<file path="src/rtl/target_emulator.sv">
`timescale 1ns/1ps
// target_emulator: stand-in glitch victim driven by the glitcher's target-side pins.
// Measures every target_clk phase in clk cycles. A too-short phase inside the
// vulnerable window is a successful fault; one during boot is a crash.
//
// state   | meaning
// --------+---------------------------------------------------------------
// OFF     | target unpowered, everything idle
// RESET   | powered, target reset pin asserted
// BOOT    | counting target_clk rising edges towards the vulnerable window
// WINDOW  | vulnerable window open, ready high
// SUCCESS | glitch landed inside the window, held until OFF/RESET
// DONE    | window closed with no glitch, held until OFF/RESET
// CRASH   | glitch landed during boot, held until OFF/RESET
module target_emulator #(
  parameter int MIN_PHASE         = 3,
  parameter int PHASE_W           = 8,
  parameter int BOOT_EDGES        = 1000,
  parameter int WINDOW_EDGES      = 64,
  parameter bit RESET_ACTIVE_HIGH = 1'b1,
  parameter int CNT_W             = 16
) (
  input  logic             clk,
  input  logic             rst,
  input  logic             target_clk,
  input  logic             target_reset,
  input  logic             target_power,
  output logic             ready,
  output logic             success,
  output logic             crashed,
  output logic [CNT_W-1:0] glitch_count,
  output logic [2:0]       state_o
);

  localparam logic [2:0] ST_OFF     = 3'd0;
  localparam logic [2:0] ST_RESET   = 3'd1;
  localparam logic [2:0] ST_BOOT    = 3'd2;
  localparam logic [2:0] ST_WINDOW  = 3'd3;
  localparam logic [2:0] ST_SUCCESS = 3'd4;
  localparam logic [2:0] ST_DONE    = 3'd5;
  localparam logic [2:0] ST_CRASH   = 3'd6;

  localparam logic [PHASE_W-1:0] PHASE_MAX = '1;
  localparam logic [PHASE_W-1:0] PHASE_MIN = PHASE_W'(MIN_PHASE);
  localparam logic [CNT_W-1:0]   BOOT_LAST = CNT_W'(BOOT_EDGES - 1);
  localparam logic [CNT_W-1:0]   WIN_LAST  = CNT_W'(WINDOW_EDGES - 1);
  localparam logic [CNT_W-1:0]   CNT_MAX   = '1;

  // [0],[1] form the synchronizer; [2] is the previous synced value for edge detect
  logic [2:0]         tclk_sync;
  logic [1:0]         trst_sync;
  logic [1:0]         pwr_sync;
  logic               tclk_edge;
  logic               tclk_rise;
  logic               reset_act;
  logic               power_on;

  logic [PHASE_W-1:0] phase_cnt;
  logic               phase_valid;
  logic               glitch_det;
  logic               rise_det;

  logic [2:0]         state;
  logic [2:0]         state_nxt;
  logic [CNT_W-1:0]   edge_cnt;
  logic               enter_idle;
  logic               count_clear;
  logic               count_en;

  assign tclk_edge = tclk_sync[1] ^ tclk_sync[2];
  assign tclk_rise = tclk_sync[1] & ~tclk_sync[2];
  assign reset_act = RESET_ACTIVE_HIGH ? trst_sync[1] : ~trst_sync[1];
  assign power_on  = pwr_sync[1];
  assign state_o   = state;

  // Bring the three asynchronous target pins into the clk domain
  always_ff @(posedge clk or negedge rst) begin
    if (!rst) begin
      tclk_sync <= '0;
      trst_sync <= '0;
      pwr_sync  <= '0;
    end else begin
      tclk_sync <= {tclk_sync[1:0], target_clk};
      trst_sync <= {trst_sync[0], target_reset};
      pwr_sync  <= {pwr_sync[0], target_power};
    end
  end

  // Phase length in clk cycles; restarts at 1 on every synced target_clk edge
  always_ff @(posedge clk or negedge rst) begin
    if (!rst) begin
      phase_cnt <= '0;
    end else if (tclk_edge) begin
      phase_cnt <= PHASE_W'(1);
    end else if (phase_cnt != PHASE_MAX) begin
      phase_cnt <= phase_cnt + 1'b1;
    end
  end

  // Judge each edge; rise_det is registered so it lines up with glitch_det
  always_ff @(posedge clk or negedge rst) begin
    if (!rst) begin
      glitch_det  <= 1'b0;
      rise_det    <= 1'b0;
      phase_valid <= 1'b0;
    end else begin
      glitch_det <= tclk_edge && phase_valid && (phase_cnt < PHASE_MIN);
      rise_det   <= tclk_rise;
      // The phase leading into the first edge after OFF/RESET is meaningless
      if (enter_idle) begin
        phase_valid <= 1'b0;
      end else if (tclk_edge) begin
        phase_valid <= 1'b1;
      end
    end
  end

  // Next-state decode: power loss beats target reset, which beats everything else
  always_comb begin
    state_nxt = state;
    if (!power_on) begin
      state_nxt = ST_OFF;
    end else if (reset_act && (state != ST_OFF)) begin
      state_nxt = ST_RESET;
    end else begin
      case (state)
        ST_OFF:     state_nxt = ST_RESET;
        ST_RESET:   state_nxt = ST_BOOT;
        ST_BOOT: begin
          if (glitch_det) begin
            state_nxt = ST_CRASH;
          end else if (rise_det && (edge_cnt == BOOT_LAST)) begin
            state_nxt = ST_WINDOW;
          end
        end
        ST_WINDOW: begin
          // A glitch on the closing edge still counts as a hit
          if (glitch_det) begin
            state_nxt = ST_SUCCESS;
          end else if (rise_det && (edge_cnt == WIN_LAST)) begin
            state_nxt = ST_DONE;
          end
        end
        ST_SUCCESS: state_nxt = ST_SUCCESS;
        ST_DONE:    state_nxt = ST_DONE;
        ST_CRASH:   state_nxt = ST_CRASH;
        default:    state_nxt = ST_OFF;
      endcase
    end
  end

  assign enter_idle  = (state_nxt != state) &&
                       ((state_nxt == ST_OFF) || (state_nxt == ST_RESET));
  assign count_clear = enter_idle || ((state == ST_RESET) && (state_nxt == ST_BOOT));
  assign count_en    = glitch_det && (state != ST_OFF) && (state != ST_RESET);

  // State register plus the per-state rising-edge counter
  always_ff @(posedge clk or negedge rst) begin
    if (!rst) begin
      state    <= ST_OFF;
      edge_cnt <= '0;
    end else begin
      state <= state_nxt;
      if (state_nxt != state) begin
        edge_cnt <= '0;
      end else if (rise_det && ((state == ST_BOOT) || (state == ST_WINDOW))) begin
        edge_cnt <= edge_cnt + 1'b1;
      end
    end
  end

  // Saturating glitch tally, cleared whenever the target restarts
  always_ff @(posedge clk or negedge rst) begin
    if (!rst) begin
      glitch_count <= '0;
    end else if (count_clear) begin
      glitch_count <= '0;
    end else if (count_en && (glitch_count != CNT_MAX)) begin
      glitch_count <= glitch_count + 1'b1;
    end
  end

  // Status outputs registered from the next state so they move with state_o
  always_ff @(posedge clk or negedge rst) begin
    if (!rst) begin
      ready   <= 1'b0;
      success <= 1'b0;
      crashed <= 1'b0;
    end else begin
      ready   <= (state_nxt == ST_WINDOW);
      success <= (state_nxt == ST_SUCCESS);
      crashed <= (state_nxt == ST_CRASH);
    end
  end

endmodule
</file>
<file path="config.mk">
export PLATFORM = asap7
export DESIGN_NAME = target_emulator
export DESIGN_NICKNAME = d
export VERILOG_FILES = /design/src/rtl/target_emulator.sv
export SDC_FILE = /design/constraint.sdc
export NUM_CORES = 1
export LEC_CHECK = 0
export BUFFER_PORTS_ARGS = -buffer_cell BUFx2_ASAP7_75t_R
export CAP_MARGIN = 20
export CORE_MARGIN = 1.2
export CORE_UTILIZATION = 50
export CORNER = BC
export DETAILED_ROUTE_END_ITERATION = 10
export GPL_TIMING_DRIVEN = 0
export PLACE_DENSITY_LB_ADDON = 0.12
export SETUP_SLACK_MARGIN = 20.0
export SLEW_MARGIN = 30
export SYNTH_ARGS = -nofsm -noshare
export SYNTH_HDL_FRONTEND = slang
export SYNTH_SLANG_ARGS = --single-unit
</file>
<file path="constraint.sdc">
# times in ps, capacitances in fF
create_clock -name clk -period 311 [get_ports clk]
set_clock_uncertainty 15 [all_clocks]
set_input_delay 31.1 -clock clk [delete_from_list [all_inputs] [get_ports clk]]
set_output_delay 31.1 -clock clk [all_outputs]
set_load 10 [all_outputs]
</file>
**Word-level counts from Yosys, hierarchy flattened**

Cells that the tools add are included.

- Add/sub/neg operators: 3
- $lt $le $gt $ge: 1
- Equality and inequality tests: 17
- Mux-type cells: 15
- Bitwise logic cells: 3
- Reductions and logical operators: 21

Operator list:

| kind | number |
|---|---|
| 2-to-1 mux 16 bit | 4 |
| adder 16 x 1 -> 16 bit, second input constant | 2 |
| one-hot mux 3 bit (7 select lines) | 1 |
| 2-to-1 mux 3 bit | 6 |
| equality test 16 x 10 -> 1 bit, second input constant | 1 |
| equality test 16 x 6 -> 1 bit, second input constant | 1 |
| 2-to-1 mux 8 bit | 2 |
| != test 16 bit, second input constant | 1 |
| equality test 3 bit, second input constant | 5 |
| equality test 3 x 2 -> 1 bit, second input constant | 4 |
| logical AND 1 bit | 11 |
| adder 8 x 1 -> 8 bit, second input constant | 1 |
| less-than comparator 8 x 2 -> 1 bit, second input constant | 1 |
| != test 8 bit, second input constant | 1 |
| nonzero test 2 bit | 4 |
| equality test 3 x 1 -> 1 bit, second input constant | 2 |
| logical NOT 3 bit | 2 |
| logical OR 1 bit | 3 |
| != test 3 x 1 -> 1 bit, second input constant | 1 |
| != test 3 bit | 1 |
| nonzero test 3 bit | 1 |
| 2-to-1 mux 1 bit | 2 |
| bitwise AND 1 bit | 1 |
| NOT 1 bit | 1 |
| bitwise XOR 1 bit | 1 |

- Bits in registers: 56
- Input bits: 5
- Word-level logic and storage cells: 73

**Logic depth before layout (Yosys ltp)**

Gate-level depths: netlist of run 1.

- Depth in word-level cells: 12
- Depth in mapped cells: 10
- Depth with buffers taken out: 7

**Least setup slack after synthesis of run 1**

No wires, ideal clock.

- Path kind: reg2reg
- Start: register state[1], in the netlist state_o[1]
- End: register edge_cnt[12]
- Library setup time: 14.7 ps
- Data arrival time: 249.4 ps
- Setup slack: 31.9 ps
- Cell stages (with the launch flop): 11
- Path buffers: 3
- Period minus slack after synthesis: 279.1 ps
- Cells stage by stage: DFFASRHQNx1 BUFx4f INVx1 AO21x1 OA211x2 NAND3x1 AND4x1 OA211x2 BUFx6f BUFx12f AND3x4

- Longest elaborated chain between the ends: 7
- Elaborated cells on any way between the ends: 21
- Those cells by class: eq/ne (7); mux (8); reduce/logical (6)

Ends and longest elaborated chain:

| item | line | RTL |
|---|---|---|
| start: declaration | 63 | `logic [2:0] state;` |
| start signal: assignment | 163 | `state <= state_nxt;` |
| 2-to-1 mux 3 bit (on tied branches) | 140, 132 |  |
| 2-to-1 mux 3 bit (on tied branches) | 138, 130 |  |
| one-hot mux 3 bit (7 select lines) | 126 | `case (state)` |
| 2-to-1 mux 3 bit | 123 | `end else if (reset_act && (state != ST_OFF)) begin` |
| 2-to-1 mux 3 bit | 121 | `if (!power_on) begin` |
| != test 3 bit | 164 | `if (state_nxt != state) begin` |
| 2-to-1 mux 16 bit or nonzero test 2 bit (tied branches) | -- |  |
| end signal: assignment | 167 | `edge_cnt <= edge_cnt + 1'b1;` |
| end: declaration | 65 | `logic [CNT_W-1:0] edge_cnt;` |

Several ways; a longest one is shown, not always the timed one.
A chain may end at the register's enable or synchronous reset.

**Worst setup path after layout of run 1**

- Start: register edge_cnt[0]
- End: register edge_cnt[8]

- Longest elaborated chain between the ends: 9
- Elaborated cells on any way between the ends: 16
- Those cells by class: add/sub (1); eq/ne (3); mux (9); reduce/logical (3)

Ends and longest elaborated chain:

| item | line |
|---|---|
| equality test 16 x 6 -> 1 bit or equality test 16 x 10 -> 1 bit (tied branches) | 140, 132 |
| logical AND 1 bit (on tied branches) | 140, 132 |
| 2-to-1 mux 3 bit (on tied branches) | 140, 132 |
| 2-to-1 mux 3 bit (on tied branches) | 138, 130 |
| one-hot mux 3 bit (7 select lines) | 126 |
| 2-to-1 mux 3 bit | 123 |
| 2-to-1 mux 3 bit | 121 |
| != test 3 bit | 164 |
| 2-to-1 mux 16 bit or nonzero test 2 bit (tied branches) | -- |

Several ways; a longest one is shown, not always the timed one. The select of a mux whose other input is x is not followed.

==> results of run 1 <==
cell usage after synthesis (2+ instances only):
library cell,count
INVx1,35
OR4x1,11
AND3x4,3
AO21x1,7
NOR3x1,2
OA211x2,6
DFFASRHQNx1,56
OA21x2,3
AND3x1,17
AO221x2,2
NOR2x1,9
XNOR2x2,14
AND2x2,19
OAI21x1,9
BUFx6f,4
OR3x1,17
NAND3x1,3
OR2x2,11
AND4x1,5
OR5x1,4
XOR2x2,7
AOI21x1,3
NAND2x1,11
AND2x4,9
layout by cell type (no fill, tap or decap), types with 5 or more instances in the layout:
master        n
OAI21x1       9
BUFx2        43
OR2x2        11
AND4x1        5
TIEHIx1      56
AND3x1       17
OA211x2       6
BUFx3         9
XNOR2x2      14
AND2x2       19
NAND2x1      11
XOR2x2        7
NOR2x1        9
DFFASRHQNx1  56
OR4x1        11
AO21x1        7
INVx1        35
AND2x4        9
OR3x1        17
kinds of logic after synthesis:
kind of cell | Yosys count | share of synthesized area
other cells | 1 | 0.000982
buf+inv | 45 | 0.0642
flops | 56 | 0.477
compound gates | 36 | 0.0989
xor+xnor | 21 | 0.0756
simple gates | 125 | 0.284
path summary, 6_finish.rpt:
| path | start | endpoint | slack, ps |
|---|---|---|---|
| max in group asynchronous | rst | edge_cnt[6] | 236 |
| setup / recovery | edge_cnt[0] | edge_cnt[8] | 24 |
| min in group clk | target_clk | tclk_sync[0] | 3 |
| setup reg to reg | edge_cnt[0] | edge_cnt[8] | 24 |
| hold reg to reg | tclk_sync[0] | tclk_sync[1] | 15 |
| hold / removal | rst | phase_cnt[3] | -2 |
per-stage QoR:
step / instance area, sq um / cells
after floorplan: 46.9 / 339
after global placement: 50.8 / 433
after detailed placement: 50.8 / 433
after CTS: 52.3 / 450
after global routing: 53.1 / 460
final: 53.1 / 460
worst reg2reg max path, delay by kind of cell (launching register included):
kind / cells / stage delay (ps)
AO/OA/AOI/OAI: 1 / 22
AND/OR/NAND/NOR: 5 / 148
flip-flops: 1 / 58
buffers and inverters: 2 / 33
cell type report:
| cell class | count | area, sq um | area share |
|---|---|---|---|
| tie | 56 | 2.45 | 0.0461 |
| timing repair buffer | 45 | 3.40 | 0.0640 |
| sequential | 56 | 21.2 | 0.400 |
| buffer | 8 | 1.12 | 0.0211 |
| clock buffer | 6 | 0.598 | 0.0113 |
| inverter | 37 | 1.74 | 0.0327 |
| clock inverter | 2 | 0.204 | 0.00384 |
| multi-input combinational | 182 | 20.4 | 0.384 |
| tap | 68 | 1.98 | 0.0373 |
sequential cells by signal, summed over array words and instances, names as in the netlist:
signal	flops
trst_sync	2
rise_det	1
ready	1
crashed	1
phase_valid	1
phase_cnt	8
success	1
glitch_count	16
pwr_sync	2
glitch_det	1
tclk_sync	3
state_o	3
edge_cnt	16
what timing repair did:
item / CTS / global route
hold buffers: 9 / 2
setup buffers: 0 / 8
endpoints found under the hold margin: 3 / 2
endpoints found under the setup margin: 0 / 5
where the power goes:
group / switching [uW] / leakage [uW] / internal, uW
Sequential: 7.96 / 0.00580 / 175
Clock: 91.2 / 0.000609 / 50.7
Combinational: 62.4 / 0.0209 / 44.4
metal layers:
| metal | routed length, microns | GRT usage | up-vias | part of all wire |
|---|---|---|---|---|
| M4 | 41 | 0.0136 | 22 | 0.060 |
| M2 | 281 | 0.145 | 1631 | 0.41 |
| M7 | 0 | 0 | - | 0 |
| M1 | - | - | 1109 | - |
| M5 | 19 | 0.0188 | 0 | 0.028 |
| M3 | 340 | 0.125 | 94 | 0.50 |
| M6 | 0 | 0 | 0 | 0 |
==> flow_metrics.tcl, run 1 <==
set metrics [dict create \
    crit_fanout 10 \
    violations "negative hold slack" \
    drv_slew 0 \
    num-fill-cells 470 \
    track_usage 0.0621 \
    grt_pass1_vias 2609 \
    dp_hpwl_microns 488 \
    vias_per_cell 6.21 \
    cts-resized-gates 0 \
    firstDrtPassIters 2 \
    crit_type "reg -> reg" \
    ys_types 41 \
    setup_viol 0 \
    post-route-period-util 0.924 \
    arrival_ps 304 \
    ys_top_cells_by_area "DFFASRHQNx1, XNOR2x2, AND2x2, INVx1, AND3x1" \
    area_delta_synth_final_pct 19.3 \
    yosys_warnings 1 \
    globalplace.congestion 0.527 \
    crit_family "simple AND/OR/NAND/NOR gates" \
    p_leak_uw 0.0273 \
    synth-seq-cells 56 \
    path_cells "OR4x2, OR5x1, NAND3x1, AND4x1, OA211x2, BUFx6f, BUFx12f, AND3x4" \
    finalSetupTns_ps 0 \
    grt_max_degree 57 \
    hold_violations 2 \
    slowest_delay_ps 58 \
    drive_gt1_frac 0.367 \
    timing.final.ws_setup_ps 23.6 \
    grt.overflow.total 0 \
    crit_slowest_cell "DFFASRHQNx1" \
    final_antenna_net_count 0 \
    yosysSeqAreaShare 0.477 \
    synth_cells 284 \
    final_util 0.619 \
    die_w_microns 11.8 \
    die_height_microns 11.8 \
    holdWs_ps -2.46 \
    start_util 0.519 \
    numPortBuffers 26 \
    rsz0062_at_grt "no" \
    path_buf_inv 2 \
    vias 2856 \
    slew_headroom 0.405 \
    cts_tree "done" \
    cts.htree.levels 2 \
    yosys.area.top_type "DFFASRHQNx1" \
    cts_sinks 56 \
    ios 27 \
    syn_area_sq_um 44.5 \
    numCtsBuffers 5 \
    diodes 0 \
    drv_cap 0 \
    tightest_slew_ps 190 \
    dieArea_sq_um 140 \
    rows 34 \
    min_path_type "in -> async" \
    core-area_sq_um 85.8 \
    critPathLaunchType "flop" \
    initialDrtViolationCount 68 \
    period_needed_ps 287 \
    endpoint_kind "flop" \
    peakVddDrop_uv 2640 \
    clock_latency_ps 44 \
    grt_pass1_wl_mm 1.15 \
    avgSynthCellArea_sq_um 0.157 \
    path_clk_slew_ps 39 \
    power.total_uw 432 \
    drcViolationCount 0 \
    r2r_cells 8 \
    synthArstFlopShare 1.00 \
    drt_wl_total_microns 683 \
    post-place-ws_ps 28.3 \
    fin_nets 396 \
    power_density_nw_per_um2 8130 \
    root_buffer "BUFx2" \
    dominantRegCellSynth "DFFASRHQNx1" \
    cts_max_path_buffers 2 \
    worst-path-stages 8 \
    required_ps 328 \
    outcome "finished, violations left" \
    fmax_mhz 3480 \
    wl_per_cell_microns 1.48 \
    synth_top_area_frac 0.477 \
]
No activity file was read; power rests on OpenSTA's default activity.
==> run 2: changes to the inputs <==
--- a/config.mk
+++ b/config.mk
@@ -5,12 +5,12 @@
 export SDC_FILE = /design/constraint.sdc
 export NUM_CORES = 1
 export LEC_CHECK = 0
-export BUFFER_PORTS_ARGS = -buffer_cell BUFx2_ASAP7_75t_R
 export CAP_MARGIN = 20
 export CORE_MARGIN = 1.2
-export CORE_UTILIZATION = 50
+export CORE_UTILIZATION = 55
 export CORNER = BC
 export DETAILED_ROUTE_END_ITERATION = 10
+export DONT_BUFFER_PORTS = 1
 export GPL_TIMING_DRIVEN = 0
 export PLACE_DENSITY_LB_ADDON = 0.12
 export SETUP_SLACK_MARGIN = 20.0
==> flow_metrics.tcl, run 2 (synthesis results as in run 1) <==
set metrics [dict create \
    dr_wl_m4_microns 56 \
    rsz0062_at_grt "no" \
    regArea_sq_um 21.2 \
    crit-reg2reg-capture "glitch_count[13]" \
    grt.overflow.total 0 \
    p_leak_uw 0.0260 \
    drcViolationCount 0 \
    cts_sinks 56 \
    reg_top3 "edge_cnt x16, glitch_count x16, phase_cnt x8" \
    outcome "completed" \
    endpoint_kind "flop" \
    crit_type "reg -> reg" \
    startpoint "glitch_count[2]" \
    power_density_nw_per_um2 7890 \
    routedLengthm2_microns 276 \
    firstDrtPassIters 4 \
    grt_max_degree 57 \
    crit_fanout 10 \
    peakVddDrop_uv 2630 \
    globalplace.congestion 0.544 \
    critPathLaunchType "flop" \
    fin_nets 378 \
    setup_viol 0 \
    area_delta_synth_final_pct 15.8 \
    arrival_ps 302 \
    finalSetupTns_ps 0 \
    drt_wl_total_microns 694 \
    hold_violations 0 \
    clock_latency_ps 43 \
    final_cell_mix "DFFASRHQNx1, TIEHIx1, INVx1" \
    r2r_slack_ps 25 \
    drv_slew 0 \
    initialDrtViolationCount 121 \
    dp_hpwl_microns 485 \
    diodes 0 \
    start_util 0.578 \
    ios 27 \
    tightest_slew_ps 180 \
    path_clk_slew_ps 36 \
    grt_pass1_vias 2462 \
    numCtsBuffers 5 \
    fmax_mhz 3500 \
    wl_m3_microns 341 \
    rows 32 \
    numPortBuffers 0 \
    vias_per_cell 6.35 \
    die_w_microns 11.4 \
    required_ps 327 \
    r2r_start "glitch_count[2]" \
    cts_tree "done" \
    min_path_type "in -> async" \
    wl_per_cell_microns 1.59 \
    track_usage 0.0665 \
    vias 2777 \
    final_antenna_net_count 0 \
    dieArea_sq_um 130 \
    drive_gt1_frac 0.338 \
    cts.htree.levels 2 \
    die_height_microns 11.4 \
    r2r_cells 8 \
    dpl-instance-area_sq_um 48.8 \
    root_buffer "BUFx2" \
    cts_max_path_buffers 2 \
    multiInputGateArea_sq_um 20.4 \
    grt_pass1_wl_mm 1.12 \
    stdcell_area_sq_um 51.6 \
    slew_headroom 0.436 \
    post-route-period-util 0.920 \
    core-area_sq_um 77.0 \
    drv_cap 0 \
    num-fill-cells 415 \
    period_needed_ps 286 \
]
-- run 2: worst max-delay path by stage --
stage	endpoint	slack [ps]	cells after the start
after floorplan	edge_cnt[12]	32	10
after global placement	edge_cnt[8]	16	10
after detailed placement	edge_cnt[8]	17	10
after CTS	edge_cnt[12]	21	10
after global routing	glitch_count[13]	20	8
final	glitch_count[13]	25	8
-- run 2: what timing repair did --
action                                 in CTS  in global routing
endpoints found under the hold margin      59                  0
setup endpoints to repair                  18                 21
gates resized for setup                     1                  2
setup buffers                               1                 12
hold buffers                               13                  0
pin swaps                                   2                  5
cloned                                      0                  1
-- run 2: layer usage --
metal | vias to the layer above | track usage | share of wire
M3 | 91 | 0.135 | 0.49
M5 | 0 | 0.0161 | 0.027
M2 | 1593 | 0.153 | 0.40
M7 | - | 0 | 0
M1 | 1072 | - | -
M6 | 0 | 0 | 0
M4 | 21 | 0.0194 | 0.081
-- run 2: through the flow --
stage | hold slack [ps] | std cells | util | total power (uW) | worst slack [ps]
finish | 2.99 | 437 | 0.670 | 407 | 25.0
global route | 1.19 | 437 | 0.670 | 422 | 20.2
CTS | 2.76 | 424 | 0.654 | 400 | 21.2
detailed placement | 0.321 | 403 | 0.634 | 284 | 16.9
global placement | 0.603 | 403 | 0.634 | 284 | 16.4
floorplan | -0.803 | 339 | - | 276 | 31.9
-- run 2: critical path, stage by stage (launching register included) --
cell and delay, ps:
DFFASRHQNx1 56, OR5x1 45, OR4x1 42, NOR2x1 13, AO221x2 31, BUFx6f 19, OR4x1 15, XNOR2x2 21
AND2x4 14
-- run 2: cell type report --
class                           count  share of cell area
Timing Repair Buffer               27              0.0427
Sequential cell                    56               0.412
Buffer                              8              0.0218
Tie cell                           56              0.0475
Inverter                           37              0.0345
Multi-Input combinational cell    182               0.396
Clock inverter                      2             0.00283
Tap cell                           64              0.0362
Clock buffer                        5             0.00707
-- run 2: power breakdown --
part	switching [uW]	internal, uW
logic	64.8	49.9
registers	7.79	175
clock network	82.8	26.1
total	155	251
==> run 3: changes to the inputs <==
--- a/config.mk
+++ b/config.mk
@@ -5,12 +5,14 @@
 export SDC_FILE = /design/constraint.sdc
 export NUM_CORES = 1
 export LEC_CHECK = 0
+export BUFFER_PORTS_ARGS = -buffer_cell BUFx2_ASAP7_75t_R
 export CAP_MARGIN = 20
+export CORE_ASPECT_RATIO = 0.5
 export CORE_MARGIN = 1.2
 export CORE_UTILIZATION = 55
 export CORNER = BC
+export CTS_CLUSTER_SIZE = 30
 export DETAILED_ROUTE_END_ITERATION = 10
-export DONT_BUFFER_PORTS = 1
 export GPL_TIMING_DRIVEN = 0
 export PLACE_DENSITY_LB_ADDON = 0.12
 export SETUP_SLACK_MARGIN = 20.0
==> flow_metrics.tcl, run 3 (synthesis results as in run 1) <==
set metrics [dict create \
    critPathLaunchType "flop" \
    crit_type "reg -> reg" \
    dieArea_sq_um 133 \
    clockPowerShare 0.346 \
    rsz0062_at_grt "no" \
    wl_per_cell_microns 1.66 \
    start_util 0.567 \
    holdWs_ps -5.12 \
    drv_slew 0 \
    dp_hpwl_microns 516 \
    post-route-period-util 0.921 \
    setup_viol 0 \
    min_path_type "in -> async" \
    final_cell_mix "DFFASRHQNx1, TIEHIx1, BUFx2" \
    p_sw_uw 159 \
    globalplace.congestion 0.581 \
    drt_wl_total_microns 717 \
    fin_nets 391 \
    post-place-ws_ps 26.3 \
    tightest_slew_ps 209 \
    diodes 0 \
    cts.htree.levels 2 \
    ios 27 \
    required_ps 328 \
    cts_sinks 56 \
    power_frac_comb 0.240 \
    die_height_microns 8.76 \
    power_density_nw_per_um2 8490 \
    grt_pass1_vias 2756 \
    die_w_microns 15.1 \
    vias 2895 \
    rows 23 \
    sw_frac_of_total 0.359 \
    stdcell_area_sq_um 52.2 \
    drive_gt1_frac 0.362 \
    finalSetupTns_ps 0 \
    core-area_sq_um 78.5 \
    drv_cap 0 \
    initialDrtViolationCount 99 \
    r2r_start "glitch_count[0]" \
    numCtsBuffers 5 \
    slew_headroom 0.347 \
    startpoint "glitch_count[0]" \
    grt_pass1_wl_mm 1.25 \
    timing.final.ws_setup_ps 24.6 \
    final_antenna_net_count 0 \
    vias_per_cell 6.69 \
    area_delta_synth_final_pct 17.2 \
    crit_fanout 10 \
    arrival_ps 304 \
    pwr-share-seq 0.415 \
    peakVddDrop_uv 3730 \
    final_util 0.665 \
    cts_max_path_buffers 2 \
    p_leak_uw 0.0269 \
    reg_top3 "edge_cnt x16, glitch_count x16, phase_cnt x8" \
    cts_tree "done" \
    grt_max_degree 57 \
    dpl-instance-area_sq_um 50.2 \
    outcome "finished, violations left" \
    numPortBuffers 26 \
    root_buffer "BUFx4" \
    fmax_mhz 3490 \
    endpoint_kind "flop" \
    intPower_uw 284 \
    track_usage 0.0699 \
    period_needed_ps 286 \
    drcViolationCount 0 \
    hold_violations 5 \
    grt.overflow.total 0 \
    path_clk_slew_ps 25 \
    clock_latency_ps 46 \
    violations "negative hold slack" \
    firstDrtPassIters 4 \
]
[run 3: path summary, 6_finish.rpt]
| check | end | slack [ps] | depth (start not counted) |
|---|---|---|---|
| max | glitch_count[9] | 25 | 8 |
| min | glitch_count[0] | -5 | 1 |
| max reg2reg | glitch_count[9] | 25 | 8 |
| min reg2reg | trst_sync[1] | 16 | 1 |
| max in group asynchronous | tclk_sync[2] | 235 | 1 |
| min in group clk | tclk_sync[0] | 4 | 4 |
[run 3: timing repair]
action	CTS	global route
endpoints found under the setup margin	0	9
hold buffers	9	0
hold endpoints to repair	3	0
setup buffers	0	5
resized for setup	0	1
[run 3: worst max-delay path: stages, from the launching register on]
cell and delay [ps]:
DFFASRHQNx1 54, OR5x1 48, OR4x2 42, NOR2x1 12, AO221x2 30, BUFx6f 19, OR4x1 15, XNOR2x2 20
AND2x2 14
[run 3: per-stage QoR]
step,cells,power (uW)
finish,433,443
global route,433,459
floorplan,339,276
detailed placement,411,292
CTS,428,445
global placement,411,291
[run 3: power by group through the flow]
stage	clock, uW	combinational (uW)	sequential [uW]
5_1_grt	163	112	184
6_report	153	106	184
2_1_floorplan	0	88.1	188
3_3_place_gp	0	102	189
3_5_place_dp	0	103	189
4_1_cts	155	106	184
[run 3: cell type report]
class,instances,area (sq um)
buffer,8,1.12
sequential,56,21.2
clock inverter,2,0.160
timing repair buffer,40,2.99
inverter,37,1.74
tap,46,1.34
fill,402,26.3
clock buffer,6,0.744
multi-input combinational,182,20.4
tie,56,2.45
[run 3: metal layers]
| metal | routed length, microns | vias up | global-route usage |
|---|---|---|---|
| M1 | - | 1099 | - |
| M2 | 285 | 1634 | 0.158 |
| M3 | 351 | 140 | 0.143 |
| M4 | 63 | 22 | 0.0229 |
| M5 | 16 | 0 | 0.0160 |
| M6 | 0 | 0 | 0 |
| M7 | 0 | - | 0 |
